## src/rtl/vga_rect_fill_if.sv

```systemverilog
// Fill command channel and frame-buffer write port of vga_rect_fill.
// master: command source and memory side; slave: the fill engine.
interface vga_rect_fill_if #(
  parameter int data_width = 3,
  parameter int h_width    = 10,
  parameter int v_width    = 10,
  parameter int addr_width = 19
);
  logic                  cmd_valid;
  logic                  cmd_ready;
  logic [h_width-1:0]    cmd_x0;
  logic [h_width-1:0]    cmd_x1;
  logic [v_width-1:0]    cmd_y0;
  logic [v_width-1:0]    cmd_y1;
  logic [data_width-1:0] cmd_color;
  logic                  wr_en;
  logic [addr_width-1:0] wr_addr;
  logic [data_width-1:0] wr_data;
  logic                  mem_ready;

  modport master (
    output cmd_valid, cmd_x0, cmd_x1,
    output cmd_y0, cmd_y1, cmd_color,
    output mem_ready,
    input  cmd_ready, wr_en, wr_addr, wr_data
  );

  modport slave (
    input  cmd_valid, cmd_x0, cmd_x1,
    input  cmd_y0, cmd_y1, cmd_color,
    input  mem_ready,
    output cmd_ready, wr_en, wr_addr, wr_data
  );
endinterface

```

## src/rtl/vga_rect_fill.sv

```systemverilog
// Rectangle fill engine: writes one colour row-major into a frame buffer.
// Ports: clk, rst_n (async low), bus (slave), busy, done, err.
// Define VGA_RECT_FILL_CLIP_EN to clip x1/y1 instead of rejecting.
module vga_rect_fill #(
  parameter int data_width = 3,
  parameter int h_width    = 10,
  parameter int v_width    = 10,
  parameter int horiz      = 640,
  parameter int vert       = 480,
  parameter int addr_width = 19
) (
  input  logic           clk,
  input  logic           rst_n,
  vga_rect_fill_if.slave bus,
  output logic           busy,
  output logic           done,
  output logic           err
);

  typedef enum logic [1:0] {
    IDLE, CHECK, FILL, DONE
  } state_t;

  localparam logic [h_width:0] h_lim =
    horiz[h_width:0];
  localparam logic [v_width:0] v_lim =
    vert[v_width:0];
  localparam logic [addr_width-1:0] h_step =
    addr_width'(horiz);
`ifdef VGA_RECT_FILL_CLIP_EN
  localparam logic [h_width-1:0] x_last =
    h_width'(horiz - 1);
  localparam logic [v_width-1:0] y_last =
    v_width'(vert - 1);
`endif

  state_t                state;
  logic                  cmd_ready;
  logic                  wr_en;
  logic [addr_width-1:0] wr_addr;
  logic [data_width-1:0] wr_data;
  logic [h_width-1:0]    x0_q, x1_q, x;
  logic [v_width-1:0]    y0_q, y1_q, y;
  logic [data_width-1:0] color_q;
  logic [addr_width-1:0] row_base;
  logic [h_width-1:0]    x1_eff;
  logic [v_width-1:0]    y1_eff;
  logic                  reject;

  assign bus.cmd_ready = cmd_ready;
  assign bus.wr_en     = wr_en;
  assign bus.wr_addr   = wr_addr;
  assign bus.wr_data   = wr_data;
  assign busy          = (state != IDLE);

  always_comb begin
    x1_eff = x1_q;
    y1_eff = y1_q;
    reject = 1'b0;
`ifdef VGA_RECT_FILL_CLIP_EN
    if ({1'b0, x1_q} >= h_lim) x1_eff = x_last;
    if ({1'b0, y1_q} >= v_lim) y1_eff = y_last;
`else
    if ({1'b0, x1_q} >= h_lim ||
        {1'b0, y1_q} >= v_lim)
      reject = 1'b1;
`endif
    if (x0_q > x1_eff || y0_q > y1_eff ||
        {1'b0, x0_q} >= h_lim ||
        {1'b0, y0_q} >= v_lim)
      reject = 1'b1;
  end

  always_ff @(posedge clk or negedge rst_n) begin
    if (!rst_n) begin
      state     <= IDLE;
      cmd_ready <= 1'b0;
      wr_en     <= 1'b0;
      wr_addr   <= '0;
      wr_data   <= '0;
      done      <= 1'b0;
      err       <= 1'b0;
      x0_q      <= '0;
      x1_q      <= '0;
      y0_q      <= '0;
      y1_q      <= '0;
      x         <= '0;
      y         <= '0;
      color_q   <= '0;
      row_base  <= '0;
    end else begin
      done <= 1'b0;
      err  <= 1'b0;
      unique case (state)
        IDLE: begin
          if (bus.cmd_valid && cmd_ready) begin
            x0_q      <= bus.cmd_x0;
            x1_q      <= bus.cmd_x1;
            y0_q      <= bus.cmd_y0;
            y1_q      <= bus.cmd_y1;
            color_q   <= bus.cmd_color;
            cmd_ready <= 1'b0;
            state     <= CHECK;
          end else begin
            cmd_ready <= 1'b1;
          end
        end
        CHECK: begin
          if (reject) begin
            err   <= 1'b1;
            state <= IDLE;
          end else begin
            x        <= x0_q;
            y        <= y0_q;
            x1_q     <= x1_eff;
            y1_q     <= y1_eff;
            row_base <= addr_width'(y0_q) * h_step;
            state    <= FILL;
          end
        end
        FILL: begin
          if (!wr_en) begin
            wr_en   <= 1'b1;
            wr_addr <= row_base + addr_width'(x);
            wr_data <= color_q;
          end else if (bus.mem_ready) begin
            // next address is issued straight away so
            // an unstalled fill writes every cycle
            if (x != x1_q) begin
              x       <= x + h_width'(1);
              wr_addr <= wr_addr + addr_width'(1);
            end else if (y != y1_q) begin
              x        <= x0_q;
              y        <= y + v_width'(1);
              row_base <= row_base + h_step;
              wr_addr  <= row_base + h_step +
                          addr_width'(x0_q);
            end else begin
              wr_en <= 1'b0;
              done  <= 1'b1;
              state <= DONE;
            end
          end
        end
        DONE: begin
          cmd_ready <= 1'b1;
          state     <= IDLE;
        end
      endcase
    end
  end

endmodule

```

## src/flat_wrapper.sv

```systemverilog
// flat-port wrapper written by rule: the top's interface ports become plain ports
module vga_rect_fill_flat 
#(
  parameter int data_width = 3,
  parameter int h_width    = 10,
  parameter int v_width    = 10,
  parameter int horiz      = 640,
  parameter int vert       = 480,
  parameter int addr_width = 19
)
  (clk, rst_n, busy, done, err, bus_cmd_valid, bus_cmd_x0, bus_cmd_x1, bus_cmd_y0, bus_cmd_y1, bus_cmd_color, bus_mem_ready, bus_cmd_ready, bus_wr_en, bus_wr_addr, bus_wr_data);
  vga_rect_fill_if #(.data_width(data_width), .h_width(h_width), .v_width(v_width), .addr_width(addr_width)) bus_i ();
  input  logic clk;
  input  logic rst_n;
  output logic busy;
  output logic done;
  output logic err;
  input wire logic [$bits(bus_i.cmd_valid)-1:0] bus_cmd_valid;
  input wire logic [$bits(bus_i.cmd_x0)-1:0] bus_cmd_x0;
  input wire logic [$bits(bus_i.cmd_x1)-1:0] bus_cmd_x1;
  input wire logic [$bits(bus_i.cmd_y0)-1:0] bus_cmd_y0;
  input wire logic [$bits(bus_i.cmd_y1)-1:0] bus_cmd_y1;
  input wire logic [$bits(bus_i.cmd_color)-1:0] bus_cmd_color;
  input wire logic [$bits(bus_i.mem_ready)-1:0] bus_mem_ready;
  output wire logic [$bits(bus_i.cmd_ready)-1:0] bus_cmd_ready;
  output wire logic [$bits(bus_i.wr_en)-1:0] bus_wr_en;
  output wire logic [$bits(bus_i.wr_addr)-1:0] bus_wr_addr;
  output wire logic [$bits(bus_i.wr_data)-1:0] bus_wr_data;
  assign bus_i.cmd_valid = bus_cmd_valid;
  assign bus_i.cmd_x0 = bus_cmd_x0;
  assign bus_i.cmd_x1 = bus_cmd_x1;
  assign bus_i.cmd_y0 = bus_cmd_y0;
  assign bus_i.cmd_y1 = bus_cmd_y1;
  assign bus_i.cmd_color = bus_cmd_color;
  assign bus_i.mem_ready = bus_mem_ready;
  assign bus_cmd_ready = bus_i.cmd_ready;
  assign bus_wr_en = bus_i.wr_en;
  assign bus_wr_addr = bus_i.wr_addr;
  assign bus_wr_data = bus_i.wr_data;
  vga_rect_fill #(.data_width(data_width), .h_width(h_width), .v_width(v_width), .horiz(horiz), .vert(vert), .addr_width(addr_width)) u_core (.clk(clk), .rst_n(rst_n), .bus(bus_i), .busy(busy), .done(done), .err(err));
endmodule
```

## config.mk

```make
export PLATFORM = ihp-sg13g2
export DESIGN_NAME = vga_rect_fill_flat
export DESIGN_NICKNAME = d
export VERILOG_FILES = /design/src/rtl/vga_rect_fill_if.sv /design/src/rtl/vga_rect_fill.sv /design/src/flat_wrapper.sv
export SDC_FILE = /design/constraint.sdc
export NUM_CORES = 1
export LEC_CHECK = 0
export ABC_CLOCK_PERIOD_IN_PS = 1800
export BUFFER_PORTS_ARGS = -buffer_cell sg13g2_buf_2
export CAP_MARGIN = 20
export CORE_MARGIN = 20
export CORE_UTILIZATION = 30
export CTS_CLUSTER_DIAMETER = 100
export DETAILED_ROUTE_END_ITERATION = 6
export GPL_TIMING_DRIVEN = 0
export HOLD_SLACK_MARGIN = 0.08
export PLACE_DENSITY = 0.53
export SYNTH_ARGS = -nofsm -noshare
export SYNTH_HDL_FRONTEND = slang
export SYNTH_SLANG_ARGS = --single-unit
```

## constraint.sdc

```tcl
create_clock -name clk -period 1.8 [get_ports clk]
set_input_delay 0.18 -clock clk [delete_from_list [all_inputs] [get_ports clk]]
set_output_delay 0.18 -clock clk [all_outputs]
set_load 0.05 [all_outputs]
```

## ihp-sg13g2_excerpts/config.mk

```make
# Excerpt of ihp-sg13g2/config.mk
# A value set with ?= is a default, which the design's own settings replace.
export DONT_USE_CELLS += \
sg13g2_lgcp_1 \
sg13g2_sighold \
sg13g2_slgcp_1 \
sg13g2_dfrbp_2
export IO_PLACER_V ?= Metal2
export IO_PLACER_H ?= Metal3
export MIN_ROUTING_LAYER    ?= Metal2
export MAX_ROUTING_LAYER    ?= Metal5
```

## ihp-sg13g2_excerpts/tech.lef

```lef
# Excerpt of ihp-sg13g2/lef/sg13g2_tech.lef
LAYER Metal2
  TYPE ROUTING ;
  DIRECTION VERTICAL ;
  PITCH 0.48 ;
  WIDTH 0.20 ;
END Metal2
LAYER Metal3
  TYPE ROUTING ;
  DIRECTION HORIZONTAL ;
  PITCH 0.42 ;
  WIDTH 0.20 ;
END Metal3
LAYER Metal4
  TYPE ROUTING ;
  DIRECTION VERTICAL ;
  PITCH 0.48 ;
  WIDTH 0.20 ;
END Metal4
LAYER Metal5
  TYPE ROUTING ;
  DIRECTION HORIZONTAL ;
  PITCH 0.42 ;
  WIDTH 0.20 ;
END Metal5
# Excerpt of ihp-sg13g2/lef/sg13g2_stdcell.lef
SITE CoreSite
  CLASS CORE ;
  SIZE 0.48 BY 3.78 ;
END CoreSite
```

## ihp-sg13g2_excerpts/setRC.tcl

```tcl
# Excerpt of ihp-sg13g2/setRC.tcl
# Resistance in kohm and capacitance in pF, per um of wire. Final timing uses extracted values instead.
set_layer_rc -layer Metal2 -resistance 2.53519E-03 -capacitance 1.69121E-04
set_layer_rc -layer Metal3 -resistance 1.54329E-03 -capacitance 1.82832E-04
set_layer_rc -layer Metal4 -resistance 6.31424E-04 -capacitance 1.66454E-04
set_layer_rc -layer Metal5 -resistance 6.84051E-04 -capacitance 8.57431E-05
set_wire_rc -signal -resistance 2.07259E-03 -capacitance 1.73072E-04
set_wire_rc -clock -resistance 2.48603E-03 -capacitance 1.44812E-04
```

## ihp-sg13g2_excerpts/cells.lib

```liberty
/* An excerpt, not the whole library; the values are those that the flow read. Cells: for some kinds
   of gate, the type with the most total area after synthesis of run 1. Some cells of the worst
   setup path after synthesis of run 1 are included. Some of that path's arcs have their delay
   table, in full. Everything else is left out. */
/* ihp-sg13g2/lib/sg13g2_stdcell_typ_1p20V_25C.lib */
library (sg13g2_stdcell_typ_1p20V_25C) {
  delay_model : table_lookup;
  capacitive_load_unit (1,pf);
  leakage_power_unit : "1pW";
  time_unit : "1ns";
  voltage_unit : "1V";
  nom_temperature : 25;
  nom_voltage : 1.2;
  operating_conditions (sg13g2_stdcell_typ_1p20V_25C) {
    process : 1;
    temperature : 25;
    voltage : 1.2;
  }
  lu_table_template (TIMING_DELAY_7x7ds1) {
    variable_1 : input_net_transition;
    variable_2 : total_output_net_capacitance;
  }
  cell (sg13g2_buf_8) {
    area : 23.5872;
    pin (X) {
      direction : "output";
      function : "A";
      timing () {
        related_pin : "A";
        timing_sense : positive_unate;
        timing_type : combinational;
        cell_rise (TIMING_DELAY_7x7ds1) {
          index_1 ("0.0186, 0.0966, 0.174, 0.3294, 0.6408, 1.263, 2.5074");
          index_2 ("0.001, 0.1872, 0.312, 0.5184, 0.864, 1.44, 2.4");
          values ( \
            "0.0558704, 0.128711, 0.172578, 0.244419, 0.365035, 0.565099, 0.898737", \
            "0.0936785, 0.167695, 0.211413, 0.283443, 0.403843, 0.604508, 0.938082", \
            "0.118276, 0.194256, 0.23788, 0.309986, 0.430223, 0.630608, 0.964049", \
            "0.153844, 0.234287, 0.277558, 0.348997, 0.468887, 0.668695, 1.00243", \
            "0.202884, 0.292883, 0.335451, 0.406911, 0.526009, 0.725633, 1.05896", \
            "0.269509, 0.377137, 0.419155, 0.489546, 0.608051, 0.806617, 1.13888", \
            "0.359444, 0.487487, 0.536873, 0.606497, 0.725066, 0.923544, 1.25452" \
          );
        }
      }
    }
    pin (A) {
      direction : "input";
      capacitance : 0.00856578;
      rise_capacitance : 0.00870885;
      fall_capacitance : 0.00842272;
    }
  }
  cell (sg13g2_dfrbpq_1) {
    area : 48.9888;
    cell_leakage_power : 510.516;
    pin (Q) {
      direction : "output";
      function : "IQ";
    }
    pin (CLK) {
      direction : "input";
      capacitance : 0.00276968;
      rise_capacitance : 0.00296935;
      fall_capacitance : 0.00253673;
    }
    pin (D) {
      direction : "input";
      capacitance : 0.00141962;
      rise_capacitance : 0.00140953;
      fall_capacitance : 0.00142972;
    }
    pin (RESET_B) {
      direction : "input";
      capacitance : 0.00508666;
      rise_capacitance : 0.00509659;
      fall_capacitance : 0.00507838;
    }
    ff (IQ,IQN) {
      clear : "RESET_B'";
      clocked_on : "CLK";
      next_state : "D";
    }
  }
  cell (sg13g2_mux2_1) {
    area : 18.144;
    cell_leakage_power : 246.339;
    pin (X) {
      direction : "output";
      function : "(!S*A0)+(S*A1)";
    }
    pin (A0) {
      direction : "input";
      capacitance : 0.00278055;
      rise_capacitance : 0.00282301;
      fall_capacitance : 0.00273808;
    }
    pin (A1) {
      direction : "input";
      capacitance : 0.00288461;
      rise_capacitance : 0.0029269;
      fall_capacitance : 0.00284232;
    }
    pin (S) {
      direction : "input";
      capacitance : 0.00505031;
      rise_capacitance : 0.00509659;
      fall_capacitance : 0.00500403;
    }
  }
  cell (sg13g2_nand2_1) {
    area : 7.2576;
    cell_leakage_power : 81.2456;
    pin (Y) {
      direction : "output";
      function : "!(A*B)";
    }
    pin (A) {
      direction : "input";
      capacitance : 0.00288593;
      rise_capacitance : 0.00292764;
      fall_capacitance : 0.00284422;
    }
    pin (B) {
      direction : "input";
      capacitance : 0.00297812;
      rise_capacitance : 0.00309603;
      fall_capacitance : 0.0028602;
    }
  }
  cell (sg13g2_nand4_1) {
    area : 10.8864;
    pin (Y) {
      direction : "output";
      function : "!(A*B*C*D)";
      timing () {
        related_pin : "C";
        timing_sense : negative_unate;
        timing_type : combinational;
        cell_fall (TIMING_DELAY_7x7ds1) {
          index_1 ("0.0186, 0.0966, 0.174, 0.3294, 0.6408, 1.263, 2.5074");
          index_2 ("0.001, 0.0234, 0.039, 0.0648, 0.108, 0.18, 0.3");
          values ( \
            "0.0791897, 0.257114, 0.379621, 0.581898, 0.920276, 1.48483, 2.42468", \
            "0.10484, 0.287102, 0.410026, 0.612881, 0.951772, 1.51633, 2.45636", \
            "0.122763, 0.31317, 0.436788, 0.639716, 0.978718, 1.5433, 2.48382", \
            "0.149237, 0.359991, 0.487556, 0.692292, 1.03187, 1.59691, 2.53813", \
            "0.184844, 0.43981, 0.57861, 0.793643, 1.13878, 1.70466, 2.64554", \
            "0.231357, 0.56474, 0.728882, 0.968928, 1.3381, 1.91894, 2.86522", \
            "0.305536, 0.750595, 0.96008, 1.24848, 1.67121, 2.30329, 3.28792" \
          );
        }
      }
    }
    pin (A) {
      direction : "input";
      capacitance : 0.00287103;
      rise_capacitance : 0.00290247;
      fall_capacitance : 0.00283958;
    }
    pin (B) {
      direction : "input";
      capacitance : 0.00301034;
      rise_capacitance : 0.00310698;
      fall_capacitance : 0.00291369;
    }
    pin (C) {
      direction : "input";
      capacitance : 0.00302907;
      rise_capacitance : 0.00313842;
      fall_capacitance : 0.00291972;
    }
    pin (D) {
      direction : "input";
      capacitance : 0.00299934;
      rise_capacitance : 0.00312127;
      fall_capacitance : 0.00287742;
    }
  }
  cell (sg13g2_o21ai_1) {
    area : 9.072;
    cell_leakage_power : 126.64;
    pin (Y) {
      direction : "output";
      function : "!((A1+A2)*B1)";
      timing () {
        related_pin : "A2";
        timing_sense : negative_unate;
        timing_type : combinational;
        cell_rise (TIMING_DELAY_7x7ds1) {
          index_1 ("0.0186, 0.0966, 0.174, 0.3294, 0.6408, 1.263, 2.5074");
          index_2 ("0.001, 0.0234, 0.039, 0.0648, 0.108, 0.18, 0.3");
          values ( \
            "0.0584838, 0.216364, 0.323736, 0.501108, 0.797254, 1.29094, 2.11355", \
            "0.0878974, 0.251992, 0.359716, 0.537206, 0.834034, 1.32767, 2.1505", \
            "0.108542, 0.286795, 0.394957, 0.572486, 0.869307, 1.3633, 2.186", \
            "0.138326, 0.351492, 0.466028, 0.646014, 0.942668, 1.43697, 2.25916", \
            "0.182284, 0.454787, 0.590403, 0.787454, 1.09313, 1.58775, 2.4096", \
            "0.246029, 0.602823, 0.773941, 1.01491, 1.36082, 1.8818, 2.7062", \
            "0.341258, 0.812032, 1.03885, 1.34698, 1.78162, 2.39048, 3.28783" \
          );
        }
      }
    }
    pin (A1) {
      direction : "input";
      capacitance : 0.00337155;
      rise_capacitance : 0.00346418;
      fall_capacitance : 0.00327892;
    }
    pin (A2) {
      direction : "input";
      capacitance : 0.0033406;
      rise_capacitance : 0.00352754;
      fall_capacitance : 0.00315366;
    }
    pin (B1) {
      direction : "input";
      capacitance : 0.00320963;
      rise_capacitance : 0.00329962;
      fall_capacitance : 0.00311964;
    }
  }
}
```

---- Word-level counts from Yosys, hierarchy flattened ----
Cells that the tools add are included.
Widths: inputs -> output; s select.
storage, ports and cells
  word-level logic and storage cells ...... 103
  output and inout bits ................... 27
  bits in registers ....................... 110
  bits of input ports ..................... 47
operators by class
  $add $sub $neg .......................... 6
  bitwise logic cells ..................... 1
  muxes and demuxes ....................... 44
  order comparisons ....................... 6
  multipliers ............................. 1
  eq/ne operators ......................... 15
  reductions and logical operators ........ 15
operators by type and width
  kind                    count
  $mux 19                 9
  $mux 10                 10
  $pmux 10 s2             2
  $add 19x10->19          2
  $pmux 19 s2             1
  $add 10x1->10 const B   2
  $ge 10x10->1 const B    2
  $ge 10x9->1 const B     2
  $gt 10x10->1            2
  $ne 10x10->1            2
  $add 19x1->19 const B   1
  $add 19x10->19 const B  1
  $mux 1                  14
  $mul 10x3->12 const B   1
  $mux 2                  6
  $ne 2x2->1 const B      5
  $reduce_and 5->1        2
  $pmux 2 s4              1
  $ne 2x1->1 const B      3
  $reduce_and 6->1        1
  $reduce_bool 2->1       3
  $eq 2x2->1 const B      2
  $logic_or 1x1->1        4
  $reduce_and 2->1        2
  other kinds (8)         8

---- Longest topological paths before layout ----
Gate-level depths: netlist of run 1.
  word-level depth ........................ 7
  mapped depth ............................ 12
  gate-level depth less buffers ........... 8

---- Worst setup path before layout of run 1 ----
Ideal clock, no wire load.
  path type ............................... reg2reg
  start point ............................. register u_core.wr_addr[0], in the netlist u_core.bus.wr_addr[0]
  end point ............................... register u_core.wr_addr[17], in the netlist u_core.bus.wr_addr[17]
  arrival ................................. 1.617 ns
  cell stages (with the launch flop) ...... 11
  library setup time ...................... 0.119 ns
  path buffers ............................ 2
  slack ................................... 0.063 ns
  clock period less this slack ............ 1.737 ns
  required time ........................... 1.681 ns
  path through ............................ dfrbpq_1 buf_16 and4_1 buf_8 and4_1 nand4_1 nor3_2 nand3_1 o21ai_1 nand4_1 nand2_1
between the ends
  word-level cells in the longest chain between the ends .. 4
ends and longest elaborated chain
  item                    RTL line              text
  start, declared         vga_rect_fill.sv:40   logic [addr_width-1:0] wr_addr;
  start signal, assigned  vga_rect_fill.sv:124  wr_addr <= row_base + addr_width'(x);
  start signal, assigned  vga_rect_fill.sv:131  wr_addr <= wr_addr + addr_width'(1);
  start signal, assigned  vga_rect_fill.sv:136  wr_addr <= row_base + h_step +
  $add 19x1->19           vga_rect_fill.sv:131
  $mux 19                 vga_rect_fill.sv:129  if (x != x1_q) begin
  $mux 19                 vga_rect_fill.sv:126  end else if (bus.mem_ready) begin
  $mux 19                 vga_rect_fill.sv:122  if (!wr_en) begin
No other way between the ends. The select of a mux whose other input is x is not followed.
A chain may end at the register's enable or synchronous reset.

---- Final worst setup path of run 1 ----
  start point ............................. register u_core.y0_q[1]
  end point ............................... register u_core.row_base[16]
between the ends
  word-level cells in the longest chain between the ends .. 7
  elaborated cells between the ends (all ways) .. 11
  classes of those cells .................. mul (1); order compare (2); eq/ne (1); mux (3); reduce/logical (4)
ends and longest elaborated chain
  item                                                                   RTL line              text
  start, declared                                                        vga_rect_fill.sv:43   logic [v_width-1:0] y0_q, y1_q, y;
  start signal, assigned                                                 vga_rect_fill.sv:99   y0_q <= bus.cmd_y0;
  parallel branches: the longest is 7 deep, another holds $mul 10x3->12  --
  end signal, assigned                                                   vga_rect_fill.sv:117  row_base <= addr_width'(y0_q) * h_step;
  end signal, assigned                                                   vga_rect_fill.sv:135  row_base <= row_base + h_step;
  end, declared                                                          vga_rect_fill.sv:45   logic [addr_width-1:0] row_base;
Several ways; the timed one is not identified. The select of a mux whose other input is x is not followed.

---- Cells and area after synthesis of run 1, for the excerpt's cell types ----
cells by type
  library cell                   count  total area (um2)
  dfrbpq_1                       103    5045.8
  o21ai_1                        136    1233.8
  mux2_1                         41     743.9
  nand2_1                        78     566.1
  nand4_1                        20     217.7
  buf_8                          2      47.2
  types not in the excerpt (27)  547    5269.4
  total                          927    13124.0

---- Cell delays on the worst setup path before layout of run 1 ----
Ideal clock, no wire load.
launch
  path type ............................... reg2reg
  launch clock arrival .................... 0.0000 ns
arcs
  library cell  arc       edge in and out  input transition (ns)  load (pF)  arc delay (ns)  output arrival (ns)
  dfrbpq_1      CLK -> Q  rise -> rise     0.0000                 0.0673     0.3347          0.3347
  buf_16        A -> X    rise -> rise     0.2792                 0.0263     0.1475          0.4822
  and4_1        A -> X    rise -> rise     0.0330                 0.0087     0.1479          0.6301
  buf_8         A -> X    rise -> rise     0.0650                 0.0199     0.0859          0.7160
  and4_1        C -> X    rise -> rise     0.0256                 0.0082     0.1651          0.8811
  nand4_1       D -> Y    rise -> fall     0.0644                 0.0117     0.1844          1.0654
  nor3_2        A -> Y    fall -> rise     0.1938                 0.0119     0.1635          1.2289
  nand3_1       C -> Y    rise -> fall     0.1217                 0.0056     0.1181          1.3471
  o21ai_1       A2 -> Y   fall -> rise     0.1115                 0.0031     0.1078          1.4548
  nand4_1       C -> Y    rise -> fall     0.0852                 0.0029     0.1162          1.5710
  nand2_1       B -> Y    fall -> rise     0.0746                 0.0014     0.0464          1.6174
at the end point
  arrival ................................. 1.6174 ns
  required time ........................... 1.6807 ns
  slack ................................... 0.0634 ns

==> results.toml, run 1 <==
[finish]
final_common_cell = "o21ai_1"
final_cell_mix = "o21ai_1 (136), buf_2 (112), buf_1 (103), dfrbpq_1 (95), nand2_1 (78)"
num-fill-cells = 2724
drive_gt1_frac = 0.164
fin_nets = 1192
syn2layout_area_growth_pct = 24.4
antenna_cells = 0
fin_util = 0.383

[setup_path]
end_kind = "flop"
critPathLaunchType = "flop"
worstRegToRegCells = 12
cp.required_ps = 1980
worstSetupPathType = "flop to flop"
r2r_start = "u_core.y0_q[1]$_DFFE_PN0P_"
cp_top_family = "buffers and inverters"
worstSetupStartpoint = "u_core.y0_q[1]$_DFFE_PN0P_"
cp.buffers_inverters = 4
crit_path_max_fanout = 8
cpPeakStageDelay_ps = 200
worstPathCellList = "buf_2, buf_2, o21ai_1, buf_1, nor3_1, a21o_1, a221oi_1, buf_2, nor2_1, nor3_2, or2_1, a22oi_1"
cp.arrival_ps = 1900
regToRegEndpoint = "u_core.row_base[16]$_DFFE_PN0P_"
rrSetupSlack_ps = 80
cpMostUsedCell = "buf_2"
slowest_stage = "dfrbpq_1"

[global_route]
grt_util_metal3 = 0.123
use_metal4 = 0.00247
use_metal2 = 0.172
grt-ovfl-total = 0
first_global_vias = 7465
grt_use_total = 0.0730
grt_first_pass_wirelength_um = 51900
antenna_found_initial = 0
grt_max_degree = 17
busiest_layer = "Metal2"

[power]
p_per_area_mw_per_mm2 = 793
p_leak_nw = 1750
peakVddDrop_mv = 13.1
power.total_w = 0.0129

[synth]
synthMuxAreaShare = 0.0567
ys_types = 33
syn_area_mm2 = 0.0131
synth.avg_cell_area_um2 = 14.2
yosysTopAreaCell = "dfrbpq_1"
synth_ff_type = "dfrbpq_1"
synth_compound_area_frac = 0.182
syn_inst = 927
ys_ff_latch = 103
synth_nets = 974
synth_simple_gate_area_frac = 0.226
yosysTopAreaCellShare = 0.384
yosys-top-cells-area = "dfrbpq_1 (38%), o21ai_1 (9.4%), mux2_1 (5.7%), nand2_1 (4.3%), xnor2_1 (3.9%)"
ys_seq_area_frac = 0.384
synthXorXnorAreaFrac = 0.0708
ys_warn_count = 1
synth_comb_area_leader = "simple AND/OR/NAND/NOR gates"

[clock_tree]
cts_tree = "done"
path_clk_slew_ps = 30
cts_buffers = 17
cts_sinks = 103
clk_latency_ps = 310
clockRootBuffer = "buf_8"
htreeDepth = 4
clockBufferDepth = 2

[routing]
initialDrtViolationCount = 283
via_per_inst = 6.27
first_pass_iters = 4
vias = 7225
routed_wl_um = 34000
drc_errors = 0
route.detailed.wl_per_inst_um = 29.5
ant_nets = 0

[sta]
fin_skew_ps = 14.2
maxSlewHeadroom = 0.885
fmax_ghz = 0.582
hold_viol_final = 0
slew_viol_final = 0
finalCritPeriodShare = 0.955
fanout_violations = 1
post-route-min-period_ps = 1720
setup_viol = 0
tns_ps = 0
tightest_slew_ps = 288
whs_ps = 161
finalWorstSetupSlack_ps = 81.0

[floorplan]
rows = 54
floorplan.initialDensity = 0.308
ios = 74
taps = 0
die_area_mm2 = 0.0621
fp.dieW_um = 249
core_area_mm2 = 0.0426
fp.dieH_um = 249

[min_path]
worstHoldStart = "bus_mem_ready"
hold_path_end = "u_core.done$_DFF_PN0_"
hp-class = "input port to flop"
whs_path_depth = 3

[run_status]
violations = "max-fanout violations"
status = "finished with violations"

[flow_run]
drv_cap = 0

[place]
dp_slack_ps = -251
hpwlAfterDp_um = 26400
place.gp.congestion = 0.487
portBuffers = 73
cell usage after synthesis (14+ instances only):
cell and n:
a21o_1 14, a21oi_1 56, a22oi_1 37, buf_1 50, buf_2 30, dfrbpq_1 103
inv_1 48, mux2_1 41, nand2_1 78, nand2b_1 49, nand3_1 38, nand4_1 20
nor2_1 62, nor3_1 27, o21ai_1 136, xnor2_1 35, xor2_1 29
report_power, final:
part / switching [W] / internal, W
Sequential: 0.000561 / 0.00430
Combinational: 0.00333 / 0.00267
Clock: 0.000731 / 0.00135
Total: 0.00463 / 0.00831
worst register-to-register path: cells and delay by family (launching register included):
| family | cells | stage delay [ps] |
|---|---|---|
| DFF | 1 | 200 |
| and+or+nand+nor | 4 | 360 |
| buffers and inverters | 4 | 520 |
| AOI/OAI and AO/OA | 4 | 520 |
repair_timing:
item | in CTS | in global routing
pin swaps | 13 | 30
gates resized for setup | 31 | 59
setup endpoints to repair | 46 | 61
hold buffers | 43 | 0
endpoints found under the hold margin | 43 | 0
setup buffers | 12 | 9
metrics by stage:
step,instances,cell area [µm²]
finish,1152,16300
global route,1152,16300
CTS,1147,16000
detailed placement,1067,14300
global placement,1000,13800
floorplan,927,13100
kinds of logic after synthesis:
group	after synthesis
flops	103
simple gates	336
mux	41
xor+xnor	64
compound gates	248
buf+inv	135
sequential cells by signal, summed over array words and instances (netlist names):
signal,flops
u_core.bus.cmd_ready,1
u_core.color_q,3
u_core.x0_q,10
u_core.done,1
u_core.state,2
u_core.err,1
u_core.bus.wr_addr,19
u_core.y1_eff,10
u_core.bus.wr_data,3
u_core.row_base,12
u_core.x,10
u_core.x1_eff,10
u_core.y,10
u_core.bus.wr_en,1
u_core.y0_q,10
metal layers:
layer	vias to the layer above	routed length (µm)	share of wire
Metal5	-	16	0.00047
Metal3	131	15800	0.47
Metal4	4	1010	0.030
Metal2	3383	17100	0.50
Metal1	3707	-	-
cell type report:
cell class | instances | area, µm² | share of cell area
buffer | 82 | 806 | 0.0493
sequential | 103 | 5060 | 0.310
clock buffer | 17 | 749 | 0.0459
inverter | 48 | 265 | 0.0162
timing repair buffer | 204 | 2250 | 0.138
multi-input combinational | 689 | 7140 | 0.438
clock inverter | 9 | 49.0 | 0.00300
how the worst max path moves through the flow:
stage | to | cells past startpoint
3_3_place_gp | u_core.bus.wr_addr[11]$_DFFE_PN0P_ | 1
5_1_grt | u_core.x[9]$_DFFE_PN0P_ | 12
4_1_cts | u_core.row_base[14]$_DFFE_PN0P_ | 13
2_1_floorplan | u_core.bus.wr_addr[17]$_DFFE_PN0P_ | 10
3_5_place_dp | u_core.y[4]$_DFFE_PN0P_ | 13
6_report | u_core.row_base[16]$_DFFE_PN0P_ | 12
Note: power is estimated with default switching activity, not from simulation.
==> inputs of run 2 (changes only) <==
BUFFER_PORTS_ARGS = default   (was -buffer_cell sg13g2_buf_2)
DONT_BUFFER_PORTS = 1   (was default)
PLACE_DENSITY = 0.51   (was 0.53)
==> run 2 against run 1 <==
- the flow still finishes with violations (max-fanout violations)
- non-clock buffer count decreased by 82
- cell count is 7.1% lower
- count of clock-buffer cells in the layout unchanged
- clock skew fell by 0.78 ps
- clock power hardly changed
- fmax down 1.7%
- via count shrank 4.1%
- power decreased by 0.73%
- wire length down 1.9%
- combinational power down 5.3%
- critical path type unchanged
- largest power group unchanged
==> results.toml, run 2 (synthesis gave the netlist of run 1 again) <==
[sta]
maxSlewHeadroom = 0.864
tns_ps = 0
hold_viol_final = 0
setup_viol = 0
rsz0062_at_grt = "true"
finalCritPeriodShare = 0.972
post-route-min-period_ps = 1750
fin_skew_ps = 13.4
slew_viol_final = 0
fanout_violations = 1
fmax_ghz = 0.572
tightest_slew_ps = 341

[clock_tree]
cts_tree = "done"
clk_latency_ps = 310
path_clk_slew_ps = 30
clockBufferDepth = 2
htreeDepth = 4
clockRootBuffer = "buf_8"
cts_sinks = 103
cts_buffers = 17

[finish]
fin_nets = 1110
multiInputGateArea_mm2 = 0.00717
final_common_cell = "o21ai_1"
syn2layout_area_growth_pct = 19.0
seq_area_mm2 = 0.00508
largest_register = "u_core.bus.wr_addr"
antenna_cells = 0
final_cell_mix = "o21ai_1 (136), buf_1 (97), dfrbpq_1 (86), nand2_1 (78), nor2_1 (60)"
instances_no_fill = 1070
largest_reg_flops = 19
num-fill-cells = 2761
reg_top3 = "u_core.bus.wr_addr: 19 flops, u_core.row_base: 12 flops"
drive_gt1_frac = 0.115

[routing]
ant_nets = 0
routed_wl_um = 33300
route.detailed.wl_per_inst_um = 31.1
first_pass_iters = 5
initialDrtViolationCount = 303
vias = 6928
via_per_inst = 6.47
drc_errors = 0

[power]
p_leak_nw = 1780
p_per_area_mw_per_mm2 = 822
p_sw_w = 0.00459
peakVddDrop_mv = 29.0
swShare = 0.358
power.total_w = 0.0128
intPower_w = 0.00825
seq_power_share = 0.396
power_frac_clock = 0.161
combPwrFrac = 0.443

[setup_path]
worstSetupPathType = "flop to flop"
critPathLaunchType = "flop"
worstRegToRegCells = 12
cp.arrival_ps = 1930
crit_path_max_fanout = 8
rrSetupSlack_ps = 50
end_kind = "flop"
worstSetupStartpoint = "u_core.x[8]$_DFFE_PN0P_"
cp.required_ps = 1980
r2r_start = "u_core.x[8]$_DFFE_PN0P_"
regToRegEndpoint = "u_core.bus.wr_addr[14]$_DFFE_PN0P_"

[place]
portBuffers = 0
place.gp.congestion = 0.483
dp.cells = 977
hpwlAfterDp_um = 25100

[floorplan]
fp.dieW_um = 249
taps = 0
floorplan.initialDensity = 0.308
ios = 74
core_area_mm2 = 0.0426
rows = 54
die_area_mm2 = 0.0621
fp.dieH_um = 249

[global_route]
grt_use_total = 0.0711
grt_max_degree = 104
first_global_vias = 7128
antenna_found_initial = 0
grt-ovfl-total = 0
grt_first_pass_wirelength_um = 50500

[run_status]
violations = "max-fanout violations"
status = "finished with violations"

[min_path]
hp-class = "input port to asynchronous set/reset pin"

[flow_run]
drv_cap = 0
[run 2: changes by cell type in the layout (fill, tap and decap cells not counted), moves of 4 or more]
cell	before	now
buf_2	112	36
dfrbpq_1	95	86
dfrbpq_2	8	17
buf_1	103	97
buf_8	18	14
[run 2: final cells by class]
cell class              count  share of cell area
plain buffers              80              0.0488
clock buffers              17              0.0480
clock inverters             9             0.00314
inverters                  48              0.0167
multi-input cells         689               0.459
flip-flops and latches    103               0.325
repair buffers            124              0.0998
[run 2: how the worst max path moves through the flow]
stage	endpoint	slack, ps
after floorplan	u_core.bus.wr_addr[17]$_DFFE_PN0P_	60
after global placement	u_core.bus.wr_addr[17]$_DFFE_PN0P_	-120
after detailed placement	u_core.y[4]$_DFFE_PN0P_	-230
after CTS	u_core.state[0]$_DFFE_PN0P_	0.2
after global routing	u_core.bus.wr_addr[17]$_DFFE_PN0P_	-20
final	u_core.bus.wr_addr[14]$_DFFE_PN0P_	50
[run 2: metal layers]
layer | routed length, µm | global-route usage | vias to the layer above
Metal5 | 16 | 0 | -
Metal4 | 930 | 0 | 3
Metal3 | 15600 | 0.121 | 143
Metal2 | 16800 | 0.169 | 3235
Metal1 | - | - | 3547
[run 2: timing repair]
action,CTS,global route
pin swaps,14,21
endpoints found under the hold margin,44,0
hold buffers,44,0
resized for setup,36,58
setup buffers,12,18
setup endpoints to repair,58,63
[run 2: stage by stage]
stage               utilization  setup slack [ps]  cell area [µm²]  hold WS (ps)
detailed placement        0.316              -234            13500           280
CTS                       0.357             0.239            15200           124
global placement          0.308              -124            13100           280
global route              0.367             -16.9            15600           146
finish                    0.367              51.3            15600          16.6
floorplan                     -              63.4            13100           276
[run 2: critical path: stages, from the launching register on]
cell	delay [ps]
dfrbpq_1	170
buf_2	110
xor2_1	130
nor4_2	130
nand4_1	110
buf_4	130
buf_2	90
buf_2	120
buf_2	110
buf_4	110
nand3_1	70
nand4_1	240
a21oi_1	100
[run 2: power groups by stage]
| stage | clock, W | combinational (W) | sequential (W) |
|---|---|---|---|
| 6_report | 0.00207 | 0.00568 | 0.00509 |
| 5_1_grt | 0.00219 | 0.00626 | 0.00519 |
| 4_1_cts | 0.00211 | 0.00545 | 0.00502 |
| 3_5_place_dp | 0 | 0.00523 | 0.00503 |
| 3_3_place_gp | 0 | 0.00504 | 0.00503 |
| 2_1_floorplan | 0 | 0.00396 | 0.00481 |
==> inputs of run 3 (changes only) <==
--- a/config.mk
+++ b/config.mk
@@ -9,3 +9,2 @@
 export CAP_MARGIN = 20
-export CORE_MARGIN = 20
 export CORE_UTILIZATION = 30
--- a/constraint.sdc
+++ b/constraint.sdc
@@ -3,2 +3,2 @@
 set_output_delay 0.18 -clock clk [all_outputs]
-set_load 0.05 [all_outputs]
+set_load 0.1 [all_outputs]
==> run 3 against run 2 <==
- the run ends with max-fanout violations, negative setup slack unresolved
- setup slack got worse by 120 ps
- power increased by 2.2%
- largest cell class unchanged
- worst hold slack got worse by 6.3 ps
- highest routed layer unchanged
- via count increased by 0.32%
==> results.toml, run 3 (synthesis gave the netlist of run 1 again) <==
[finish]
drive_gt1_frac = 0.125
instances_no_fill = 1075
final_common_cell = "o21ai_1"
largest_reg_flops = 19
largest_register = "u_core.bus.wr_addr"
fin_util = 0.369
num-fill-cells = 2754
fin_nets = 1109
antenna_cells = 0
syn2layout_area_growth_pct = 19.7
reg_top3 = "u_core.bus.wr_addr: 19 flops, u_core.row_base: 12 flops"
final_cell_mix = "o21ai_1 (136), buf_1 (92), dfrbpq_1 (82), nand2_1 (77), nor2_1 (61)"

[setup_path]
r2r_start = "u_core.bus.wr_addr[0]$_DFFE_PN0P_"
crit_path_max_fanout = 4
worstSetupPathType = "flop to flop"
cp.required_ps = 1970
cp.arrival_ps = 2040
worstSetupStartpoint = "u_core.bus.wr_addr[0]$_DFFE_PN0P_"
end_kind = "flop"
critPathLaunchType = "flop"

[floorplan]
taps = 0
floorplan.initialDensity = 0.308
ios = 74
die_area_mm2 = 0.0596
rows = 54
fp.dieH_um = 244
core_area_mm2 = 0.0426
fp.dieW_um = 244

[clock_tree]
path_clk_slew_ps = 30
cts_tree = "done"
clockRootBuffer = "buf_8"
clockBufferDepth = 2
clk_latency_ps = 310
htreeDepth = 4
cts_buffers = 17
cts_sinks = 103

[global_route]
grt_use_total = 0.0736
grt_first_pass_wirelength_um = 50100
antenna_found_initial = 0
grt_max_degree = 104
first_global_vias = 7193
grt-ovfl-total = 0

[routing]
initialDrtViolationCount = 332
vias = 6950
route.detailed.wl_per_inst_um = 30.7
ant_nets = 0
first_pass_iters = 4
via_per_inst = 6.47
drc_errors = 0
routed_wl_um = 33000

[sta]
rsz0062_at_grt = "true"
fanout_violations = 1
tns_ps = -110
fin_skew_ps = 14.5
setup_viol = 4
slew_viol_final = 0
maxSlewHeadroom = 0.781
fmax_ghz = 0.536
whs_ps = 10.2
hold_viol_final = 0
tightest_slew_ps = 549
finalWorstSetupSlack_ps = -63.9
finalCritPeriodShare = 1.04
post-route-min-period_ps = 1860

[min_path]
hp-class = "input port to asynchronous set/reset pin"

[run_status]
violations = "max-fanout violations, negative setup slack"
status = "finished with violations"

[power]
peakVddDrop_mv = 9.43
p_leak_nw = 1780
p_per_area_mw_per_mm2 = 836

[flow_run]
drv_cap = 0

[place]
portBuffers = 0
place.gp.congestion = 0.486
hpwlAfterDp_um = 24700
dp_slack_ps = -282
dp.cells = 977
==> run 3: per-layer routing <==
layer / global-route usage / vias up / wire length (µm)
Metal4: 0 / 3 / 1010
Metal2: 0.175 / 3244 / 16600
Metal5: 0 / - / 62
Metal1: - / 3549 / -
Metal3: 0.124 / 154 / 15400
==> run 3: report_power, final <==
| part | switching (W) | total, W | internal [W] |
|---|---|---|---|
| Sequential | 0.000928 | 0.00525 | 0.00432 |
| Clock | 0.000751 | 0.00214 | 0.00138 |
| Combinational | 0.00310 | 0.00574 | 0.00264 |
==> run 3: layout make-up <==
| class | count | area, µm² | area share |
|---|---|---|---|
| clock inverters | 9 | 49.0 | 0.00312 |
| flip-flops and latches | 103 | 5080 | 0.324 |
| inverters | 48 | 263 | 0.0167 |
| clock buffers | 23 | 793 | 0.0505 |
| repair buffers | 122 | 1590 | 0.102 |
| multi-input cells | 689 | 7120 | 0.454 |
| plain buffers | 81 | 800 | 0.0509 |
==> run 3: metrics by stage <==
| step | power, W | area (µm²) |
|---|---|---|
| finish | 0.0131 | 15700 |
| CTS | 0.0129 | 15400 |
| floorplan | 0.00899 | 13100 |
| global route | 0.0139 | 15700 |
| detailed placement | 0.0105 | 13500 |
| global placement | 0.0103 | 13100 |
==> run 3: final timing paths <==
| check | cells after the start | slack (ps) | to |
|---|---|---|---|
| min reg2reg | 2 | 320 | u_core.y[9]$_DFFE_PN0P_ |
| max reg2reg | 11 | -60 | u_core.bus.wr_addr[15]$_DFFE_PN0P_ |
| min | 0 | 10 | u_core.row_base[10]$_DFFE_PN0P_ |
| min in group clk | 3 | 130 | u_core.bus.cmd_ready$_DFFE_PN0P_ |
| max | 11 | -60 | u_core.bus.wr_addr[15]$_DFFE_PN0P_ |
| max in group asynchronous | 0 | 1730 | u_core.x[6]$_DFFE_PN0P_ |
==> run 3: critical path, cell delays in order, from the launching register on <==
cell and delay, ps:
dfrbpq_2 350, buf_16 140, and4_1 150, buf_8 80, and4_1 170, nand4_1 200, nor3_2 180, buf_2 130
nand3b_1 90, o21ai_1 60, o21ai_1 80, o21ai_1 110
==> run 3: repair_timing <==
item | in CTS | in global routing
cloned | 0 | 0
setup endpoints to repair | 63 | 56
hold endpoints to repair | 44 | 0
setup buffers | 17 | 12
hold buffers | 44 | 0
gates resized for setup | 44 | 53
pin swaps | 19 | 28
